[src/rtl/header_ram_reader_pkg.sv]
// Shared definitions for the header RAM readout sequencer.
package header_ram_reader_pkg;

  // Default number of output buffer entries (power of 2, at least 4).
  localparam int unsigned FIFO_DEPTH_DEF = 4;

  // Readout sequencer states.
  typedef enum logic [1:0] {
    IDLE  = 2'd0,
    READ  = 2'd1,
    DRAIN = 2'd2,
    DONE  = 2'd3
  } rd_state_e;

endpackage

[src/rtl/header_out_fifo.sv]
// Small synchronous FIFO carrying {last, data} between the RAM capture
// point and the valid/ready output stream. Head entry is presented directly.
module header_out_fifo
  import header_ram_reader_pkg::*;
#(
  parameter int unsigned WIDTH = 19,
  parameter int unsigned DEPTH = FIFO_DEPTH_DEF
) (
  input  logic                       clock,
  input  logic                       reset_n,
  input  logic                       flush,
  input  logic                       wr_en,
  input  logic [WIDTH-1:0]           wr_data,
  input  logic                       rd_ready,
  output logic                       rd_valid,
  output logic [WIDTH-1:0]           rd_data,
  output logic [$clog2(DEPTH):0]     count
);

  localparam int unsigned PW = $clog2(DEPTH);
  localparam int unsigned CW = PW + 1;

  logic [WIDTH-1:0] mem_q [DEPTH];
  logic [WIDTH-1:0] mem_d [DEPTH];
  logic [PW-1:0]    wr_ptr_q, wr_ptr_d;
  logic [PW-1:0]    rd_ptr_q, rd_ptr_d;
  logic [CW-1:0]    count_q, count_d;
  logic             full_s;
  logic             pop_s;
  logic             push_s;

  assign rd_valid = (count_q != {CW{1'b0}});
  assign rd_data  = mem_q[rd_ptr_q];
  assign count    = count_q;

  // Next-state computation for storage, pointers and occupancy.
  always_comb begin
    mem_d    = mem_q;
    wr_ptr_d = wr_ptr_q;
    rd_ptr_d = rd_ptr_q;
    count_d  = count_q;
    full_s   = (count_q == CW'(DEPTH));
    pop_s    = rd_valid & rd_ready;
    push_s   = wr_en & (~full_s | pop_s);
    if (flush) begin
      wr_ptr_d = {PW{1'b0}};
      rd_ptr_d = {PW{1'b0}};
      count_d  = {CW{1'b0}};
    end else begin
      if (push_s) begin
        mem_d[wr_ptr_q] = wr_data;
        wr_ptr_d        = wr_ptr_q + {{(PW-1){1'b0}}, 1'b1};
      end else begin
        wr_ptr_d = wr_ptr_q;
      end
      if (pop_s) begin
        rd_ptr_d = rd_ptr_q + {{(PW-1){1'b0}}, 1'b1};
      end else begin
        rd_ptr_d = rd_ptr_q;
      end
      case ({push_s, pop_s})
        2'b10:   count_d = count_q + {{(CW-1){1'b0}}, 1'b1};
        2'b01:   count_d = count_q - {{(CW-1){1'b0}}, 1'b1};
        default: count_d = count_q;
      endcase
    end
  end

  // Buffer state registers; storage is cleared on reset so outputs read 0.
  always_ff @(posedge clock or negedge reset_n) begin
    if (!reset_n) begin
      for (int unsigned i = 0; i < DEPTH; i++) begin
        mem_q[i] <= {WIDTH{1'b0}};
      end
      wr_ptr_q <= {PW{1'b0}};
      rd_ptr_q <= {PW{1'b0}};
      count_q  <= {CW{1'b0}};
    end else begin
      mem_q    <= mem_d;
      wr_ptr_q <= wr_ptr_d;
      rd_ptr_q <= rd_ptr_d;
      count_q  <= count_d;
    end
  end

  header_out_fifo_chk u_chk (
    .clock   (clock),
    .reset_n (reset_n),
    .flush   (flush),
    .push    (wr_en),
    .pop     (pop_s),
    .full    (full_s)
  );

endmodule

[src/rtl/header_out_fifo_chk.sv]
// Assertion checker for the header output buffer: a write may never land
// in a full buffer unless the head entry leaves in the same cycle.
module header_out_fifo_chk (
  input logic clock,
  input logic reset_n,
  input logic flush,
  input logic push,
  input logic pop,
  input logic full
);

  // Flag any write attempted into a full buffer that is not being drained.
  always @(posedge clock) begin
    if (reset_n && !flush) begin
      assert (!(push && full && !pop))
        else $error("header_out_fifo: push into full buffer");
    end
  end

endmodule

[src/rtl/header_ram_reader.sv]
// Readout sequencer for the header RAM read port: issues consecutive reads,
// captures the 1-clock-latency data into a credit-controlled buffer and
// streams the words out with valid/ready and a last marker.
module header_ram_reader
  import header_ram_reader_pkg::*;
#(
  parameter int unsigned RAM_WIDTH  = 18,
  parameter int unsigned RAM_ADRB   = 11,
  parameter int unsigned FIFO_DEPTH = FIFO_DEPTH_DEF
) (
  input  logic                 clock,
  input  logic                 reset_n,
  input  logic                 start,
  input  logic [RAM_ADRB-1:0]  start_adr,
  input  logic [RAM_ADRB:0]    nwords,
  input  logic                 abort,
  output logic                 busy,
  output logic                 done,
  output logic                 rd_enb,
  output logic [RAM_ADRB-1:0]  rd_adrb,
  input  logic [RAM_WIDTH-1:0] rd_datab,
  output logic [RAM_WIDTH-1:0] out_data,
  output logic                 out_valid,
  output logic                 out_last,
  input  logic                 out_ready
);

  localparam int unsigned CW = $clog2(FIFO_DEPTH) + 1;
  localparam int unsigned NW = RAM_ADRB + 1;
  localparam logic [CW:0] DEPTH_C = (CW + 1)'(FIFO_DEPTH);

  rd_state_e           state_q, state_d;
  logic [RAM_ADRB-1:0] adr_q, adr_d;
  logic [NW-1:0]       nwords_q, nwords_d;
  logic [NW-1:0]       issued_q, issued_d;
  logic                pending_q, pending_d;
  logic                pend_last_q, pend_last_d;

  logic [CW-1:0]       fifo_count_s;
  logic [CW:0]         credits_used_s;
  logic                credit_ok_s;
  logic                flush_s;
  logic [NW-1:0]       issued_inc_s;
  logic [RAM_WIDTH:0]  fifo_rd_s;

  assign out_data = fifo_rd_s[RAM_WIDTH-1:0];
  assign out_last = fifo_rd_s[RAM_WIDTH];
  assign rd_adrb  = adr_q;
  assign busy     = (state_q == READ) || (state_q == DRAIN);
  assign done     = (state_q == DONE);

  // FSM next state, read issue and credit check (registered counts only).
  always_comb begin
    state_d        = state_q;
    adr_d          = adr_q;
    nwords_d       = nwords_q;
    issued_d       = issued_q;
    pending_d      = 1'b0;
    pend_last_d    = 1'b0;
    rd_enb         = 1'b0;
    flush_s        = 1'b0;
    credits_used_s = {1'b0, fifo_count_s} + {{CW{1'b0}}, pending_q};
    credit_ok_s    = (credits_used_s < DEPTH_C);
    issued_inc_s   = issued_q + {{(NW-1){1'b0}}, 1'b1};
    case (state_q)
      IDLE: begin
        if (start && !abort) begin
          adr_d    = start_adr;
          nwords_d = nwords;
          issued_d = {NW{1'b0}};
          if (nwords == {NW{1'b0}}) begin
            state_d = DONE;
          end else begin
            state_d = READ;
          end
        end else begin
          state_d = IDLE;
        end
      end
      READ: begin
        if (abort) begin
          state_d = IDLE;
          flush_s = 1'b1;
        end else if (credit_ok_s && (issued_q != nwords_q)) begin
          rd_enb      = 1'b1;
          adr_d       = adr_q + {{(RAM_ADRB-1){1'b0}}, 1'b1};
          issued_d    = issued_inc_s;
          pending_d   = 1'b1;
          pend_last_d = (issued_inc_s == nwords_q);
          if (issued_inc_s == nwords_q) begin
            state_d = DRAIN;
          end else begin
            state_d = READ;
          end
        end else begin
          state_d = READ;
        end
      end
      DRAIN: begin
        if (abort) begin
          state_d = IDLE;
          flush_s = 1'b1;
        end else if (out_valid && out_ready && out_last) begin
          state_d = DONE;
        end else begin
          state_d = DRAIN;
        end
      end
      DONE: begin
        state_d = IDLE;
      end
      default: begin
        state_d = IDLE;
        flush_s = 1'b1;
      end
    endcase
  end

  // Sequencer registers: state, address/issue counters and capture flag.
  always_ff @(posedge clock or negedge reset_n) begin
    if (!reset_n) begin
      state_q     <= IDLE;
      adr_q       <= {RAM_ADRB{1'b0}};
      nwords_q    <= {NW{1'b0}};
      issued_q    <= {NW{1'b0}};
      pending_q   <= 1'b0;
      pend_last_q <= 1'b0;
    end else begin
      state_q     <= state_d;
      adr_q       <= adr_d;
      nwords_q    <= nwords_d;
      issued_q    <= issued_d;
      pending_q   <= pending_d;
      pend_last_q <= pend_last_d;
    end
  end

  // RAM data is captured only in the cycle following an issue; a flush
  // on abort overrides that capture.
  header_out_fifo #(
    .WIDTH (RAM_WIDTH + 1),
    .DEPTH (FIFO_DEPTH)
  ) u_fifo (
    .clock    (clock),
    .reset_n  (reset_n),
    .flush    (flush_s),
    .wr_en    (pending_q),
    .wr_data  ({pend_last_q, rd_datab}),
    .rd_ready (out_ready),
    .rd_valid (out_valid),
    .rd_data  (fifo_rd_s),
    .count    (fifo_count_s)
  );

endmodule

[config.mk]
export PLATFORM = ihp-sg13g2
export DESIGN_NAME = header_ram_reader
export DESIGN_NICKNAME = d
export VERILOG_FILES = /design/src/rtl/header_ram_reader_pkg.sv /design/src/rtl/header_out_fifo.sv /design/src/rtl/header_out_fifo_chk.sv /design/src/rtl/header_ram_reader.sv
export SDC_FILE = /design/constraint.sdc
export NUM_CORES = 1
export LEC_CHECK = 0
export ABC_CLOCK_PERIOD_IN_PS = 3300
export BUFFER_PORTS_ARGS = -buffer_cell sg13g2_buf_2
export CORE_MARGIN = 20
export CORE_UTILIZATION = 56
export DETAILED_ROUTE_END_ITERATION = 10
export PLACE_DENSITY = 0.79
export SYNTH_ARGS = -nofsm -noshare
export SYNTH_HDL_FRONTEND = slang
export SYNTH_SLANG_ARGS = --single-unit
[constraint.sdc]
create_clock -name clock -period 3.3 [get_ports clock]
set_input_delay 0.165 -clock clock [delete_from_list [all_inputs] [get_ports clock]]
set_output_delay 0.165 -clock clock [all_outputs]
set_load 0.02 [all_outputs]
### Yosys cells after proc, flatten, opt, wreduce, memory -nomap -nowiden

Cells that the tools add are included.

| storage, ports and cells | value |
|---|---|
| output and inout bits | 34 |
| register bits after elaboration | 122 |
| word-level logic and storage cells | 96 |
| input bits | 46 |

| cells by class | value |
|---|---|
| bitwise logic cells | 7 |
| add/sub/neg operators | 7 |
| eq/ne operators | 11 |
| multiplexer cells | 36 |
| magnitude comparators | 4 |
| reductions and logical operators | 18 |

Operator list:

| operator | count |
|---|---|
| bitwise mux 76 bit | 1 |
| two-way mux 19 bit | 3 |
| binary-select mux 19 bit (select 2 bit) | 1 |
| demux 19 bit (select 2 bit) | 1 |
| two-way mux 12 bit | 3 |
| two-way mux 11 bit | 3 |
| case mux 12 bit (2 select lines) | 1 |
| case mux 11 bit (2 select lines) | 1 |
| two-way mux 2 bit | 10 |
| adder 12 x 1 -> 12 bit (second input constant) | 1 |
| == test 12 bit | 1 |
| zero test 12 bit | 1 |
| inequality test 12 bit | 1 |
| adder 11 x 1 -> 11 bit (second input constant) | 1 |
| two-way mux 1 bit | 9 |
| case mux 2 bit (4 select lines) | 1 |
| == test 2 bit (second input constant) | 3 |
| >= comparator 3 bit (second input constant) | 2 |
| inverter 2 -> 3 bit | 2 |
| case mux 3 bit (2 select lines) | 1 |
| nonzero test 2 bit | 3 |
| nonzero test 3 bit | 2 |
| logical AND 1 bit | 5 |
| adder 2 x 1 -> 2 bit (second input constant) | 2 |
| other kinds (19) | 24 |

### Depth between registers and ports, before layout

Gate-level depths: netlist (run 1).

| logic depth | value |
|---|---|
| depth after elaboration | 8 |
| depth in mapped cells | 10 |
| mapped depth without buffers | 7 |

### Hierarchy

From an unflattened synthesis (run 1), not the netlist that was laid out.

| second synthesis, totals | value |
|---|---|
| cell total of the unflattened synthesis | 509 |
| area total of the unflattened synthesis | 11343.4 µm² |

Modules (own cells, without submodules):

| module | area each (µm²) | sequential area each (µm²) | times used | cells each |
|---|---|---|---|---|
| header_out_fifo | 6965.5 | 4066.1 | 1 | 238 |
| header_ram_reader | 4378.0 | 1910.6 | 1 | 271 |

### Least setup slack after synthesis (run 1)

OpenSTA, ideal clock, no wires.

| timing path | value |
|---|---|
| path kind | register to register |
| from | register state_q[1] |
| to | register u_fifo.mem_q[75] (netlist name) |
| stages on the path, launching flop included | 10 |
| path slack | 1.950 ns |
| clock period less this slack | 1.350 ns |
| buffers on the path | 3 |
| arrival | 1.228 ns |
| data required time | 3.178 ns |
| setup time | 0.122 ns |
| path through | dfrbpq_1 buf_2 xor2_1 nand2_1 nand2_1 nor2_1 nand2_1 buf_2 buf_2 mux2_1 |

| between the ends | value |
|---|---|
| longest elaborated chain between the ends | 5 |
| elaborated cells on any way between the ends | 6 |
| those cells by class | 2 x eq/ne; 1 x mux; 1 x bitwise; 2 x reduce/logical |

Ends and longest elaborated chain:

| what | line | text |
|---|---|---|
| from (decl) | header_ram_reader.sv:32 | `rd_state_e state_q, state_d;` |
| from (signal assigned) | header_ram_reader.sv:129 | `state_q <= state_d;` |
| == test 2 x 1 -> 1 bit or == test 2 bit (tied branches) | header_ram_reader.sv:65 | `case (state_q)` |
| OR reduction 2 bit (no line) * | -- |  |
| two-way mux 1 bit * | -- |  |
| inverter 1 bit (no line) * | -- |  |
| AND reduction 2 bit (no line) * | -- |  |
| to (signal, indexed assignment) | header_out_fifo.sv:73 | `mem_q[i] <= {WIDTH{1'b0}};` |
| to (signal assigned) | header_out_fifo.sv:79 | `mem_q <= mem_d;` |
| to (decl) | header_out_fifo.sv:23 | `logic [WIDTH-1:0] mem_q [DEPTH];` |

Mark *: on every way between the ends. The rest lies on a longest branch, timed or not.
A chain may end at the register's enable or synchronous reset.

### Worst setup path in the final report (run 1)

| timing path | value |
|---|---|
| from | register issued_q[2] |
| to | output rd_enb |

| between the ends | value |
|---|---|
| longest elaborated chain between the ends | 5 |

Ends and longest elaborated chain:

| what | line | text |
|---|---|---|
| from (decl) | header_ram_reader.sv:35 | `logic [NW-1:0] issued_q, issued_d;` |
| from (signal assigned) | header_ram_reader.sv:125 | `issued_q <= {NW{1'b0}};` |
| from (signal assigned) | header_ram_reader.sv:132 | `issued_q <= issued_d;` |
| inequality test 12 bit | header_ram_reader.sv:84 | `end else if (credit_ok_s && (issued_q != nwords_q)) begin` |
| logical AND 1 bit | header_ram_reader.sv:84 |  |
| two-way mux 1 bit | header_ram_reader.sv:84 |  |
| two-way mux 1 bit | header_ram_reader.sv:81 | `if (abort) begin` |
| two-way mux 1 bit | header_ram_reader.sv:65 |  |
| to (decl) | header_ram_reader.sv:19 | `output logic rd_enb,` |

No other way between the ends.

==> results_dict.tcl, run 1 <==
set metrics [dict create \
    synth_comb_area_leader "multiplexers" \
    drtIter0Drc 168 \
    finalSetupViolCount 0 \
    cts.path.max_buffers 3 \
    cts-root-buf "buf_8" \
    slew_violations 0 \
    ys_ff_latch 122 \
    synth.top_cell.area_share 0.5359 \
    cap_violations 0 \
    grt_max_degree 17 \
    first_global_vias 4620 \
    rsz0062_at_grt "no" \
    path_clk_slew_ns 0.02 \
    leakage_nw 474.6 \
    synth_warnings 1 \
    grt_pass1_wl_um 32230 \
    cts_hold_repair.buffers 3 \
    synthMuxAreaShare 0.2245 \
    dr_wl_metal3_um 8343 \
    gp_congestion 0.5382 \
    num_antenna_cells 0 \
    relSlewSlack 0.7053 \
    io_buffers 79 \
    overflow 0 \
    fin_crit_ns 2.077 \
    syn2layout_area_growth_pct 20.61 \
    finalHoldViolCount 0 \
    dr_wl_metal4_um 395 \
    clock-sinks 122 \
    drv_fanout 1 \
    drt-metal2-wl_um 12040 \
    die_w_um 181.1 \
    required_ns 3.13 \
    fin_crit_sh 0.6293 \
    cts_buffers 49 \
    fmax_mhz 481.5 \
    cts_tree "done" \
    post_drt_wl_per_cell_um 31.92 \
    final_layout_size_suffix_gt1_frac 0.2074 \
    antenna_left 0 \
    die_area_um2 32810 \
    status "complete, but fails checks" \
    finClkSkew_ns 0.005399 \
    vias 4315 \
    syn_inst 499 \
    post-cts-setup-buffers 0 \
    avgSynthCellArea_um2 22.35 \
    drt_pre_antenna_iters 4 \
    dp_hpwl_um 14820 \
    routed_wl_um 20780 \
    critPathMaxFanout 8 \
    syn_nets 545 \
    ys_types 34 \
    synthXorXnorAreaFrac 0.03124 \
    initial_core_util 0.5828 \
    syn-cell-area_um2 11150 \
    synth_compound_area_frac 0.05008 \
    synth-simple-area-share 0.1114 \
    vias_per_cell 6.628 \
    ir_drop_mv 32.42 \
    cp_data_arrival_time_ns 1.91 \
    htree_levels 5 \
    p_per_area_nw_per_um2 462.9 \
    clock_latency_ns 0.36 \
    start_kind "flop" \
    netlist_top_cells_area "dfrbpq_1, mux2_1, mux4_1" \
    final_cell_mix "dfrbpq_1, mux2_1, buf_2, buf_1, buf_8" \
    core_area_um2 19140 \
    cp-end-kind "primary output" \
    antenna_found_initial 0 \
    total_power_mw 6.227 \
    finalSetupTns_ns 0 \
    rows 36 \
    ys_seq_area_frac 0.5359 \
    fin_nets 693 \
    drc 0 \
    tap_cells 0 \
    fp.dieH_um 181.1 \
    final_common_cell "dfrbpq_1" \
    cts_resized 0 \
    synth_area_leader_cell "dfrbpq_1" \
    crit_type "reg -> out" \
    worst_slew_pin_slew_ns 0.7389 \
    violations "max-fanout violations" \
    grt.total_usage 0.08451 \
    worst_hold_path_type "in -> reg" \
    ioPinCount 80 \
]
## through the flow
step	instances	hold WS, ns	area, um^2	setup WS [ns]	util
finish	651	0.01559	13450	1.223	0.7029
detailed placement	588	0.3095	11780	1.344	0.6158
floorplan	499	0.2606	11150	1.950	-
CTS	646	0.001993	13370	1.221	0.6986
global placement	588	0.3081	11780	1.468	0.6158
global route	651	0.005270	13450	1.098	0.7029
## worst paths after layout
kind                                       start               end  slack (ns)  cells past startpoint
worst max-delay path                 issued_q[2]            rd_enb        1.22                      7
worst min-delay path                   nwords[8]       nwords_q[8]        0.02                      2
worst max register to register       issued_q[2]        rd_adrb[1]        1.31                      8
worst min register to register  u_fifo.mem_q[20]  u_fifo.mem_q[20]        0.31                      1
max in group asynchronous                reset_n  u_fifo.mem_q[11]        2.32                      5
min in group asynchronous                reset_n        rd_adrb[9]        0.04                      1
## cells by family (layout without fill, tap and decap cells)
kind of cell,count (synthesis),count (layout)
AO/OA/AOI/OAI,56,56
multiplexers,117,117
AND/OR/NAND/NOR,130,130
buffers and inverters,50,202
flip-flops,122,122
XOR/XNOR,24,24
## sequential cells by signal, summed over array words and instances, names as in the netlist
signal,flops
u_fifo.mem_q,76
issued_q,12
nwords_q,12
rd_adrb,11
u_fifo.count,3
state_q,2
u_fifo.rd_ptr_q,2
u_fifo.wr_ptr_q,2
pend_last_q,1
pending_q,1
## critical path, stage by stage (launching register included)
cell	delay (ns)
dfrbpq_1	0.25
xor2_1	0.20
nor4_2	0.08
nand4_1	0.11
nand3_1	0.49
inv_16	0.07
buf_1	0.20
buf_2	0.16
## layout make-up
| type | instances | area (um^2) |
|---|---|---|
| Clock buffer | 49 | 1504 |
| Sequential cell | 122 | 5977 |
| Timing Repair Buffer | 132 | 1174 |
| Multi-Input combinational cell | 327 | 4654 |
| Clock inverter | 6 | 32.66 |
| Inverter | 15 | 110.7 |
| Fill cell | 787 | 5686 |
## synth_stat cells
cell and n:
a22oi_1 7, a21o_1 9, nand3_1 13, nor4_1 5, nand2b_1 3, nor2b_1 5, buf_2 15, a21oi_1 15
nand2_1 25, nand4_1 13, nor2_1 21, or2_1 6, buf_1 12, a21oi_2 1, mux4_1 19, inv_16 1
xor2_1 15, dfrbpq_1 122, o21ai_1 24, nor3_1 5, mux2_2 1, or3_1 6, or4_1 3, mux2_1 97
and2_1 12, inv_1 14, and3_1 3, and4_1 3, nor3_2 1, nand3b_1 3, xnor2_1 9, nor4_2 2
or3_2 1, buf_8 8
## layer usage
layer	part of all wire	track usage	up-vias
Metal5	0	0	-
Metal3	0.40	0.1217	72
Metal4	0.019	0.0001363	0
Metal2	0.58	0.2288	2027
Metal1	-	-	2216
## where the power goes
| group | switching (mW) | internal (mW) |
|---|---|---|
| combinational | 0.553 | 0.723 |
| sequential | 0.230 | 2.71 |
| clock | 0.573 | 1.44 |
| total | 1.36 | 4.87 |
Note: power is estimated with default switching activity, not from simulation.
==> run 2: changes to the inputs <==
Settings changed: ABC_CLOCK_PERIOD_IN_PS 3300 to 2100.
Clock period 3.3 ns to 2.1 ns, I/O delays scaled along.
==> run 2 against run 1 <==
Net effect: the run still ends with max-fanout violations unresolved; final area is 4.6% higher; final cell count is 6.1% higher; clock power is 58% higher; highest routed layer unchanged; combinational power is 60% higher; largest power group unchanged; non-clock buffer count is 40 higher; first-iteration DRC count is 53% higher.
==> results_dict.tcl, run 2 (synthesis gave the netlist of run 1 again) <==
set metrics [dict create \
    fmax_mhz 525.8 \
    cts-root-buf "buf_8" \
    rows 36 \
    final-seq-area_um2 5977 \
    htree_levels 5 \
    grt_pass1_wl_um 33860 \
    slowest_stage "dfrbpq_1" \
    fp.dieH_um 181.1 \
    grt.total_usage 0.08937 \
    overflow 0 \
    violations "max-fanout violations" \
    ioPinCount 80 \
    p_per_area_nw_per_um2 702.0 \
    required_ns 2.00 \
    vias_per_cell 6.664 \
    clock-sinks 122 \
    largestRegisters "u_fifo.mem_q (76), issued_q (12), nwords_q (12)" \
    leakage_nw 454.2 \
    multi_input_area_um2 4654 \
    initial_core_util 0.5828 \
    postLayoutCoreUtil 0.7351 \
    die_w_um 181.1 \
    io_buffers 79 \
    final_layout_size_suffix_gt1_frac 0.2026 \
    fin_crit_sh 0.9057 \
    core_area_um2 19140 \
    antenna_found_initial 0 \
    cts.path.max_buffers 3 \
    grt_max_degree 17 \
    routed_wl_um 21680 \
    relSlewSlack 0.8082 \
    drtIter0Drc 257 \
    rsz0062_at_grt "no" \
    final_cell_mix "dfrbpq_1, mux2_1, buf_2, buf_1, dlygate4sd3_1" \
    fillers 723 \
    tap_cells 0 \
    first_global_vias 4894 \
    critPathMostFrequentCell "buf_2" \
    largest_reg_flops 76 \
    post_drt_wl_per_cell_um 31.38 \
    worst_hold_path_type "in -> reg" \
    dp_hpwl_um 14810 \
    status "complete, but fails checks" \
    cap_violations 0 \
    drv_fanout 1 \
    worst_slew_pin_slew_ns 0.4808 \
    cp_data_arrival_time_ns 1.80 \
    critPathMaxFanout 8 \
    largest_register "u_fifo.mem_q" \
    cp-end-kind "primary output" \
    critPathMaxStageDelay_ns 0.25 \
    crit_type "reg -> out" \
    cts_buffers 49 \
    drt_pre_antenna_iters 4 \
    fin_crit_ns 1.902 \
    fin_nets 733 \
    die_area_um2 32810 \
    antenna_left 0 \
    finalSetupTns_ns 0 \
    ir_drop_mv 6.044 \
    gp_congestion 0.5386 \
    num_antenna_cells 0 \
    finalSetupViolCount 0 \
    clock_latency_ns 0.36 \
    slew_violations 0 \
    syn2layout_area_growth_pct 26.14 \
    final_common_cell "dfrbpq_1" \
    vias 4605 \
    path_clk_slew_ns 0.03 \
    cts_tree "done" \
    drc 0 \
    finClkSkew_ns 0.008201 \
    crit_chain "xor2_1 -> nor4_2 -> nand4_1 -> nand3_1 -> buf_2 -> inv_16 -> buf_1 -> buf_2" \
    start_kind "flop" \
    finalHoldViolCount 0 \
]
[run 2: worst max-delay path: cells and delay by family (launching register included)]
family | cells | cell delay [ns]
buffers and inverters | 4 | 0.54
and+or+nand+nor | 3 | 0.51
DFF | 1 | 0.25
xor gates and xnor gates | 1 | 0.14
[run 2: final timing paths]
| path | slack (ns) | to | start | cells after the start |
|---|---|---|---|---|
| hold / removal | 0.05 | state_q[1] | abort | 3 |
| hold reg to reg | 0.32 | u_fifo.mem_q[40] | u_fifo.mem_q[40] | 1 |
| setup / recovery | 0.20 | rd_enb | issued_q[2] | 8 |
| min in group asynchronous | 0.36 | rd_adrb[0] | reset_n | 2 |
| setup reg to reg | 0.37 | rd_adrb[1] | issued_q[2] | 8 |
| max in group asynchronous | 1.04 | u_fifo.mem_q[62] | reset_n | 5 |
[run 2: final cells by class]
type                       instances  share of cell area
timing repair buffer             172              0.1273
sequential                       122              0.4248
clock inverter                     6            0.002321
inverter                          15            0.007867
multi-input combinational        327              0.3308
clock buffer                      49              0.1069
[run 2: stage by stage]
step                      std cells  hold slack [ns]  setup slack (ns)  instance area [um^2]  total power, mW
after global placement          593           0.2723            0.3525                 11830            6.553
after global routing            691          0.04254           0.06121                 14070            10.22
after floorplan                 499           0.2006            0.7501                 11150            5.997
final                           691          0.04592            0.1980                 14070            9.877
after detailed placement        593           0.2790            0.2942                 11830            6.621
after CTS                       691          0.02948            0.1027                 14070            9.903
[run 2: what timing repair did]
item | in CTS | in global routing
resized for setup | 0 | 1
hold buffers | 43 | 0
hold endpoints to repair | 97 | 0
setup buffers | 0 | 0
endpoints found under the setup margin | 0 | 1
[run 2: routing by layer]
metal / GRT usage / vias up / wire, um
Metal5: 0 / - / 0
Metal4: 0.006678 / 0 / 893
Metal3: 0.1256 / 119 / 8683
Metal2: 0.2394 / 2184 / 12110
Metal1: - / 2302 / -
[run 2: where the power goes]
| part | total [mW] | internal [mW] | switching (mW) |
|---|---|---|---|
| clock network | 3.17 | 2.26 | 0.911 |
| registers | 4.66 | 4.26 | 0.398 |
| logic | 2.05 | 1.17 | 0.876 |
==> run 3: changes to the inputs <==
Settings changed: ABC_CLOCK_PERIOD_IN_PS 2100 to 2150.
Clock period 2.1 ns to 2.15 ns, I/O delays scaled along.
==> run 3 against run 2 <==
Net effect: the flow still finishes with violations (max-fanout violations); power down 2.6%; die area unchanged; sequential power down 3%; clock skew down 0.00099 ns; worst hold slack worse by 0.034 ns; final cell count down 0.58%; core utilization down 0.36 points; sequential share of layout area up 0.21 points; final area down 0.49%; non-clock buffer count down 4; count of clock-buffer cells in the layout unchanged; critical endpoint unchanged; largest power group unchanged.
==> results_dict.tcl, run 3 (synthesis gave the netlist of run 1 again) <==
set metrics [dict create \
    crit_type "reg -> out" \
    slowest_stage "buf_1" \
    cp-end-kind "primary output" \
    drc 0 \
    final_common_cell "dfrbpq_1" \
    fin_crit_ns 1.990 \
    cp_data_arrival_time_ns 1.88 \
    final_layout_size_suffix_gt1_frac 0.2009 \
    fin_nets 729 \
    critPathTopFamily "buffers and inverters" \
    worst_hold_path_type "in -> async" \
    vias_per_cell 6.572 \
    slew_violations 0 \
    grt.metal2_usage 0.2418 \
    post_drt_wl_per_cell_um 31.34 \
    status "complete, but fails checks" \
    initial_core_util 0.5828 \
    post-cts-setup-buffers 0 \
    combinationalPowerShare 0.207 \
    drt_pre_antenna_iters 5 \
    crit_buf_inv 4 \
    fillers 737 \
    grt_max_degree 17 \
    required_ns 2.04 \
    htree_levels 5 \
    worst_slew_pin_slew_ns 0.4922 \
    cts-root-buf "buf_8" \
    path_clk_slew_ns 0.02 \
    die_area_um2 32810 \
    clockPowerShare 0.323 \
    p_per_area_nw_per_um2 687.4 \
    final_cell_mix "dfrbpq_1, mux2_1, buf_2, buf_1, dlygate4sd3_1" \
    cell_internal_pwr_mw 7.509 \
    largest_register "u_fifo.mem_q" \
    fmax_mhz 502.4 \
    num_antenna_cells 0 \
    worstRegToRegCells 9 \
    violations "max-fanout violations" \
    fin_crit_sh 0.9258 \
    busiest_layer "Metal2" \
    rsz0062_at_grt "no" \
    first_global_vias 4854 \
    fin_hold_ws_ns 0.01156 \
    finalHoldViolCount 0 \
    relSlewSlack 0.8037 \
    setup_slack_ns 0.1595 \
    switching_power_mw 2.115 \
    dp_worst_setup_slack_ns 0.3280 \
    ir_drop_mv 14.27 \
    leakage_nw 455.3 \
    clock-sinks 122 \
    rows 36 \
    gp_congestion 0.5390 \
    finalSetupTns_ns 0 \
    r2r_end "issued_q[2]" \
    drtIter0Drc 343 \
    fp.dieH_um 181.1 \
    reg2reg_slack_ns 0.28 \
    antenna_found_initial 0 \
    largest_reg_flops 76 \
    die_w_um 181.1 \
    startpoint "issued_q[2]" \
    io_buffers 79 \
    crit_chain "xor2_1 -> nor4_2 -> nand4_1 -> nand3_1 -> buf_1 -> inv_16 -> buf_1 -> buf_2" \
    syn2layout_area_growth_pct 25.52 \
    r2r-start "issued_q[2]" \
    postLayoutCoreUtil 0.7315 \
    sw_frac_of_total 0.2198 \
    finClkSkew_ns 0.007211 \
    start_kind "flop" \
    cap_violations 0 \
    critPathMostFrequentCell "buf_1" \
    critPathMaxStageDelay_ns 0.28 \
    critPathMaxFanout 7 \
    ioPinCount 80 \
    routed_wl_um 21530 \
    core_area_um2 19140 \
    largestRegisters "u_fifo.mem_q (76), issued_q (12), nwords_q (12)" \
    drv_fanout 1 \
    power_frac_seq 0.471 \
    clock_latency_ns 0.36 \
    vias 4515 \
    finalSetupViolCount 0 \
    metal3_usage 0.1255 \
    antenna_left 0 \
    grt_pass1_wl_um 33810 \
    cts.path.max_buffers 3 \
    overflow 0 \
    cts_tree "done" \
    cts_buffers 49 \
    metal4_usage 0 \
    tap_cells 0 \
    grt.total_usage 0.08839 \
    dp_hpwl_um 15010 \
]
[run 3: cell types whose count changed in the layout (fill, tap and decap cells not counted), sizes merged]
cell         delta
dlygate4sd3     -4
[run 3: cell type report]
cell class                 instances  area, um^2  share of cell area
timing repair buffer             168        1722              0.1230
clock inverter                     6       32.66            0.002333
multi-input combinational        327        4654              0.3324
clock buffer                      49        1504              0.1074
sequential                       122        5977              0.4269
inverter                          15       110.7            0.007906
[run 3: worst max-delay path by stage]
stage | slack, ns | cells after the start | end
after floorplan | 0.80 | 9 | u_fifo.mem_q[75]
final | 0.16 | 8 | rd_enb
after global placement | 0.40 | 9 | issued_q[7]
after detailed placement | 0.33 | 9 | issued_q[2]
after CTS | 0.18 | 8 | rd_enb
after global routing | 0.05 | 8 | rd_enb
[run 3: repair_timing]
item	4_1_cts	5_1_grt
resized for setup	0	0
hold buffers	39	0
endpoints found under the hold margin	93	0
[run 3: through the flow]
step / instances / area [um^2] / power (mW)
6_report: 687 / 14000 / 9.624
5_1_grt: 687 / 14000 / 9.954
4_1_cts: 687 / 14000 / 9.635
3_5_place_dp: 593 / 11830 / 6.475
3_3_place_gp: 593 / 11830 / 6.397
2_1_floorplan: 499 / 11150 / 5.858
[run 3: power groups by stage]
stage	clock network, mW	logic [mW]	registers (mW)
6_report	3.11	1.99	4.53
5_1_grt	3.24	2.13	4.59
4_1_cts	3.11	2.00	4.53
3_5_place_dp	0	1.93	4.54
3_3_place_gp	0	1.90	4.50
2_1_floorplan	0	1.45	4.41
[run 3: layer usage]
metal | wire length (um) | share of wire | vias up
Metal1 | - | - | 2286
Metal2 | 12360 | 0.57 | 2118
Metal3 | 8612 | 0.40 | 111
Metal4 | 557 | 0.026 | 0
Metal5 | 0 | 0 | -
[run 3: worst register-to-register path, stage delays in order, from the launching register on]
cell,delay [ns]
dfrbpq_1,0.25
xor2_1,0.15
nor4_2,0.15
nand4_1,0.24
nand3_1,0.09
buf_1,0.28
buf_1,0.24
buf_1,0.17
o21ai_1,0.08
a21oi_1,0.09
